$ cat src/rtl/soml_pkg.sv
// Shared constants and encodings for the SOML decoder front end.
package soml_pkg;
  localparam int N_DEF     = 32;
  localparam int Q_DEF     = 16;
  localparam int H_LEN     = 16;
  localparam int Y_LEN     = 8;
  localparam int FRAME_LEN = 24;

  typedef enum logic [1:0] {
    ST_IDLE  = 2'd0,
    ST_START = 2'd1,
    ST_PUSH  = 2'd2,
    ST_WAIT  = 2'd3
  } state_t;

  typedef enum logic [1:0] {
    ERR_NONE    = 2'b00,
    ERR_EARLY   = 2'b01,
    ERR_MISSING = 2'b10,
    ERR_TIMEOUT = 2'b11
  } err_t;
endpackage

$ cat src/rtl/soml_sample_buffer.sv
// One-frame sample store: single write port, combinational H and Y read ports.
module soml_sample_buffer
  import soml_pkg::*;
#(
  parameter int N = N_DEF
) (
  input  logic         clk,
  input  logic         wr_en,
  input  logic [4:0]   wr_idx,
  input  logic [N-1:0] wr_r,
  input  logic [N-1:0] wr_i,
  input  logic [3:0]   h_idx,
  output logic [N-1:0] h_r,
  output logic [N-1:0] h_i,
  input  logic [2:0]   y_idx,
  output logic [N-1:0] y_r,
  output logic [N-1:0] y_i
);
  logic [N-1:0] mem_r [FRAME_LEN];
  logic [N-1:0] mem_i [FRAME_LEN];
  logic [4:0]   y_addr;

  assign y_addr = 5'(H_LEN) + {2'b00, y_idx};
  assign h_r    = mem_r[{1'b0, h_idx}];
  assign h_i    = mem_i[{1'b0, h_idx}];
  assign y_r    = mem_r[y_addr];
  assign y_i    = mem_i[y_addr];

  // Sample write; contents need no reset since full/wr_idx gate their use.
  always_ff @(posedge clk) begin
    if (wr_en) begin
      mem_r[wr_idx] <= wr_r;
      mem_i[wr_idx] <= wr_i;
    end
  end
endmodule

$ cat src/rtl/soml_frame_loader.sv
// Buffers one framed H/Y sample set and replays it into the decoder load sequence.
module soml_frame_loader
  import soml_pkg::*;
#(
  parameter int N       = N_DEF,
  parameter int TIMEOUT = 1024
) (
  input  logic         clk,
  input  logic         rst,
  input  logic         s_valid,
  output logic         s_ready,
  input  logic [N-1:0] s_r,
  input  logic [N-1:0] s_i,
  input  logic         s_last,
  output logic         start,
  output logic         H_in_valid,
  output logic [N-1:0] H_in_r,
  output logic [N-1:0] H_in_i,
  output logic         Y_in_valid,
  output logic [N-1:0] Y_in_r,
  output logic [N-1:0] Y_in_i,
  input  logic         dec_output_valid,
  output logic         busy,
  output logic         frame_err,
  output logic [1:0]   err_code,
  output logic [15:0]  frame_cnt
);
  localparam int            TW       = $clog2(TIMEOUT + 1);
  localparam logic [TW-1:0] T_END    = TW'(TIMEOUT - 1);
  localparam logic [4:0]    LAST_IDX = 5'(FRAME_LEN - 1);
  localparam logic [3:0]    P_END    = 4'(H_LEN - 1);
  localparam logic [3:0]    Y_END    = 4'(Y_LEN - 1);

  state_t        state;
  logic [4:0]    wr_idx;
  logic          full;
  logic [3:0]    p;
  logic [TW-1:0] timer;

  logic          acc, at_last, set_full, fr_err, expire, done, tmo_err, have_frame;
  logic [3:0]    rd_idx;
  logic [N-1:0]  h_r, h_i, y_r, y_i;

  assign s_ready    = !full && !rst;
  assign acc        = s_valid && s_ready;
  assign at_last    = (wr_idx == LAST_IDX);
  assign set_full   = acc && at_last && s_last;
  assign fr_err     = acc && (at_last ? !s_last : s_last);
  assign expire     = (state == ST_WAIT) && (timer == T_END);
  assign done       = (state == ST_WAIT) && dec_output_valid;
  // Decoder completion wins over a coincident timeout.
  assign tmo_err    = expire && !dec_output_valid;
  // A frame finishing this cycle can be launched immediately.
  assign have_frame = full || set_full;
  // Registered outputs present the word for the next cycle.
  assign rd_idx     = (state == ST_START) ? 4'd0 : p + 4'd1;

  soml_sample_buffer #(.N(N)) u_buf (
    .clk    (clk),
    .wr_en  (acc),
    .wr_idx (wr_idx),
    .wr_r   (s_r),
    .wr_i   (s_i),
    .h_idx  (rd_idx),
    .h_r    (h_r),
    .h_i    (h_i),
    .y_idx  (rd_idx[2:0]),
    .y_r    (y_r),
    .y_i    (y_i)
  );

  // Framing checks, buffer bookkeeping and the decoder load FSM.
  always_ff @(posedge clk) begin
    if (rst) begin
      state      <= ST_IDLE;
      wr_idx     <= '0;
      full       <= 1'b0;
      p          <= '0;
      timer      <= '0;
      start      <= 1'b0;
      H_in_valid <= 1'b0;
      H_in_r     <= '0;
      H_in_i     <= '0;
      Y_in_valid <= 1'b0;
      Y_in_r     <= '0;
      Y_in_i     <= '0;
      busy       <= 1'b0;
      frame_err  <= 1'b0;
      err_code   <= ERR_NONE;
      frame_cnt  <= '0;
    end else begin
      frame_err <= fr_err || tmo_err;
      if (tmo_err)     err_code <= ERR_TIMEOUT;
      else if (fr_err) err_code <= at_last ? ERR_MISSING : ERR_EARLY;

      if (acc) wr_idx <= (at_last || s_last) ? 5'd0 : wr_idx + 5'd1;

      if (set_full) full <= 1'b1;
      else if (state == ST_PUSH && p == P_END) full <= 1'b0;

      start <= 1'b0;
      case (state)
        ST_IDLE: begin
          if (have_frame) begin
            state <= ST_START;
            start <= 1'b1;
            busy  <= 1'b1;
          end
        end
        ST_START: begin
          state      <= ST_PUSH;
          p          <= '0;
          H_in_valid <= 1'b1;
          H_in_r     <= h_r;
          H_in_i     <= h_i;
          Y_in_valid <= 1'b1;
          Y_in_r     <= y_r;
          Y_in_i     <= y_i;
        end
        ST_PUSH: begin
          if (p == P_END) begin
            state      <= ST_WAIT;
            timer      <= '0;
            H_in_valid <= 1'b0;
            H_in_r     <= '0;
            H_in_i     <= '0;
          end else begin
            p      <= p + 4'd1;
            H_in_r <= h_r;
            H_in_i <= h_i;
          end
          Y_in_valid <= (p < Y_END);
          Y_in_r     <= (p < Y_END) ? y_r : '0;
          Y_in_i     <= (p < Y_END) ? y_i : '0;
        end
        ST_WAIT: begin
          timer <= timer + 1'b1;
          if (done) frame_cnt <= frame_cnt + 16'd1;
          if (done || expire) begin
            if (have_frame) begin
              state <= ST_START;
              start <= 1'b1;
            end else begin
              state <= ST_IDLE;
              busy  <= 1'b0;
            end
          end
        end
        default: state <= ST_IDLE;
      endcase
    end
  end
endmodule
$ cat config.mk
export PLATFORM = ihp-sg13g2
export DESIGN_NAME = soml_frame_loader
export DESIGN_NICKNAME = d
export VERILOG_FILES = /design/src/rtl/soml_pkg.sv /design/src/rtl/soml_sample_buffer.sv /design/src/rtl/soml_frame_loader.sv
export SDC_FILE = /design/constraint.sdc
export NUM_CORES = 2
export LEC_CHECK = 0
export BUFFER_PORTS_ARGS = -buffer_cell sg13g2_buf_2
export CAP_MARGIN = 20
export CORE_ASPECT_RATIO = 1.4
export CORE_MARGIN = 20
export CORE_UTILIZATION = 63
export CTS_CLUSTER_DIAMETER = 40
export CTS_CLUSTER_SIZE = 7
export DETAILED_ROUTE_END_ITERATION = 8
export PLACE_DENSITY = 0.92
export REMOVE_ABC_BUFFERS = 1
export SLEW_MARGIN = 15
export SYNTH_ARGS = -nofsm -noshare
export SYNTH_HDL_FRONTEND = slang
export SYNTH_SLANG_ARGS = --single-unit
$ cat constraint.sdc
create_clock -name clk -period 2.4 [get_ports clk]
set_clock_uncertainty 0.05 [all_clocks]
set_input_delay 0.36 -clock clk [delete_from_list [all_inputs] [get_ports clk]]
set_output_delay 0.36 -clock clk [all_outputs]
set_load 0.02 [all_outputs]
==> flow_metrics.py <==
metrics = {
    "sta": {
        "rsz0062_at_grt": "true",
        "setup-violations-final": 57,
        "fmax_mhz": 396.9,
        "final.setup.worst_slack_ns": -0.1198,
        "relSlewSlack_pct": 70.40,
        "setup_tns_ns": -2.580,
        "drv_slew": 0,
        "worst_pin_slew_ns": 0.7421,
        "period_needed_ns": 2.520,
        "drv_fanout": 1,
        "final_hold_viol_count": 0,
        "fin_crit_sh_pct": 105.0,
    },
    "outcome": {
        "outcome": "complete, but fails checks",
        "violations": "fanout limit, setup timing",
    },
    "setup_path": {
        "cp.buffers_inverters": 5,
        "cp_cell_sequence": "nand2b_1, buf_1, buf_1, buf_1, buf_1, buf_1, nand3_1, a21oi_1, o21ai_1, nand3b_1",
        "crit_fanout": 8,
        "cp_top_family": "buffers and inverters",
        "startpoint_type": "flip-flop",
        "cp.depth": 10,
        "cp.arrival_ns": 2.77,
        "rr_worst_depth": 10,
        "cpPeakStageDelay_ns": 0.32,
        "crit_path_end_kind": "flip-flop",
        "path_class": "reg2reg",
        "crit_top_cell": "buf_1",
        "crit_path_top_delay_cell": "dfrbpq_1",
        "cp.required_ns": 2.65,
    },
    "synthesis": {
        "synth_top_area_share_pct": 56.53,
        "synthCells": 6640,
        "ys_seq_area_share_pct": 56.53,
        "synth_cell_types": 36,
        "ys_seq_elements": 1710,
        "yosysTopAreaCell": "dfrbpq_1",
        "synth_area_leaders": "dfrbpq_1 (57%), mux2_1 (21%), o21ai_1 (3.8%)",
        "yosys_warnings": 1,
        "synthFlopType": "dfrbpq_1",
        "syn_avg_cell_area_sq_um": 22.32,
        "syn_area_sq_um": 148200,
    },
    "power": {
        "p_total_uw": 79570,
        "pwr-share-comb_pct": 3.3,
        "peakVddDrop_v": 0.008514,
        "pwr-share-clk_pct": 45.9,
        "intPower_uw": 65470,
        "p_sw_share_pct": 17.71,
        "leakagePower_uw": 5.038,
        "p_per_area_nw_per_um2": 435.2,
        "p_sw_uw": 14090,
        "seq_power_share_pct": 50.8,
    },
    "detailed_routing": {
        "route.vias.total": 76301,
        "drt_iter0_markers": 11110,
        "antenna_left": 0,
        "vias_per_cell": 8.146,
        "routed_wl_mm": 488.1,
        "first_pass_iters": 7,
        "drc": 0,
        "wl_per_cell_um": 52.11,
    },
    "clock_tree": {
        "cts_htree_levels": 6,
        "root_buffer": "buf_16",
        "clkLatencyLatePin_ns": 0.47,
        "cts_buffers": 351,
        "clock_sinks": 1710,
        "clockBufferDepth": 4,
        "tritoncts": "done",
        "clkTransAtPathRegs_ns": 0.03,
    },
    "floorplan": {
        "start_util_pct": 63.41,
        "rows": 151,
        "die_w_um": 449.9,
        "ios": 221,
        "core_sq_um": 233700,
        "tapCellCount": 0,
        "die-area_sq_um": 276200,
        "die_y_um": 613.8,
    },
    "grt": {
        "antenna_found_initial": 0,
        "grt_pass1_vias": 69224,
        "grt_util_all_layers_pct": 20.35,
        "grt_max_degree": 17,
        "globalRoute.totalOverflow": 0,
        "grt_pass1_wl_mm": 637.6,
    },
    "hold_path": {
        "hold_path.class": "in2reg",
        "hold-path-cell-count": 2,
    },
    "placement": {
        "place_area_sq_um": 163000,
        "portBuffers": 220,
        "place.gp.congestion": 0.5108,
        "hpwl_mm": 237.8,
    },
    "finish": {
        "seqCellArea_sq_um": 83770,
        "drive_above_1_share_pct": 10.09,
        "final.fill_count": 6618,
        "syn2layout_area_growth_pct": 23.37,
        "mostFrequentLayoutCells": "dfrbpq_1 (1710), tiehi (1710), mux2_1 (1708)",
        "final_cell_area_sq_um": 182800,
        "multi_input_area_sq_um": 56110,
        "fin_nets": 9315,
        "num_antenna_cells": 0,
    },
    "run": {
        "max_cap_violations": 0,
    },
}
[cells in the mapped netlist, drive strengths merged (9+ instances only)]
cell and n:
nand4 24, and2 31, nand2 184, nor2 407
dfrbpq 1710, o21ai 624, a221oi 124, xor2 15
nand2b 99, or2 9, mux2 1708, buf 747
a21o 51, nor3 149, nor2b 137, a21oi 222
nand3b 89, xnor2 19, nand3 103, mux4 74
inv 22, a22oi 37, or3 42
[worst register-to-register path: stages (launching register included)]
cell and delay (ns):
dfrbpq_1 0.32, nand2b_1 0.24, buf_1 0.24, buf_1 0.25
buf_1 0.27, buf_1 0.29, buf_1 0.22, nand3_1 0.15
a21oi_1 0.12, o21ai_1 0.10, nand3b_1 0.13
[sequential cells by signal (all words and copies together), names as in the netlist]
signal	cells
u_buf.mem_i	768
u_buf.mem_r	768
H_in_i	32
H_in_r	32
Y_in_i	32
Y_in_r	32
frame_cnt	16
timer	11
wr_idx	5
p	4
err_code	2
state	2
H_in_valid	1
Y_in_valid	1
busy	1
frame_err	1
full	1
start	1
[power by group through the flow]
stage                     sequential, uW  combinational (uW)  clock, uW
after floorplan                    40400                1340          0
after global routing               40400                2740      37100
after global placement             40500                1820          0
after CTS                          40300                2140      35300
final                              40400                2640      36500
after detailed placement           40500                1890          0
[through the flow]
stage / util, % / hold slack, ns / setup slack, ns / std cells
final: 78.22 / 0.1157 / -0.1198 / 9367
after global placement: 69.77 / 0.2230 / 0.2993 / 8835
after detailed placement: 69.77 / 0.2253 / 0.2302 / 8835
after CTS: 78.10 / 0.00001049 / 0.04137 / 9348
after global routing: 78.22 / 0.01170 / -0.1595 / 9367
after floorplan: - / 0.2148 / -14.67 / 7602
[path summary, 6_finish.rpt]
path | start | end | slack (ns)
worst max register to register | state[1]$_SDFFE_PP0P_ | H_in_r[1]$_SDFFE_PP0P_ | -0.12
worst min-delay path | s_r[15] | u_buf.mem_r[18][15]$_DFFE_PP_ | 0.12
worst max-delay path | state[1]$_SDFFE_PP0P_ | H_in_r[1]$_SDFFE_PP0P_ | -0.12
worst min register to register | Y_in_r[11]$_SDFFE_PP0P_ | Y_in_r[11]$_SDFFE_PP0P_ | 0.23
[logic make-up (layout without fill, tap and decap cells)]
family	Yosys count	in the layout	share of synthesized area [%]
compound gates	1058	1058	7.102
other cells	1	1710	0.004898
buf+inv	769	1787	5.617
flops	1710	1710	56.53
mux	1782	1782	22.82
xor+xnor	34	34	0.3331
simple gates	1286	1286	7.593
[cell type report]
class                           instances  area share [%]
Sequential cell                      1710           45.82
Multi-Input combinational cell       4160           30.69
Clock buffer                          415           10.08
Tie cell                             1710           6.789
Timing Repair Buffer                 1291           6.324
Clock inverter                         59          0.2223
Inverter                               22         0.06650
[metal layers]
layer	vias to the layer above	routed length, um	GRT usage (%)	share of wire (%)
Metal4	518	103700	7.294	21
Metal2	36981	211700	51.72	43
Metal1	28619	-	-	-
Metal5	-	3616	0.2423	0.74
Metal3	10183	169200	25.40	35
[timing repair]
| action | CTS | global route |
|---|---|---|
| gates resized for setup | 0 | 23 |
| hold endpoints to repair | 118 | 43 |
| setup endpoints to repair | 0 | 67 |
| hold buffers | 39 | 8 |
| setup buffers | 0 | 11 |
No activity file was read; power rests on OpenSTA's default activity.
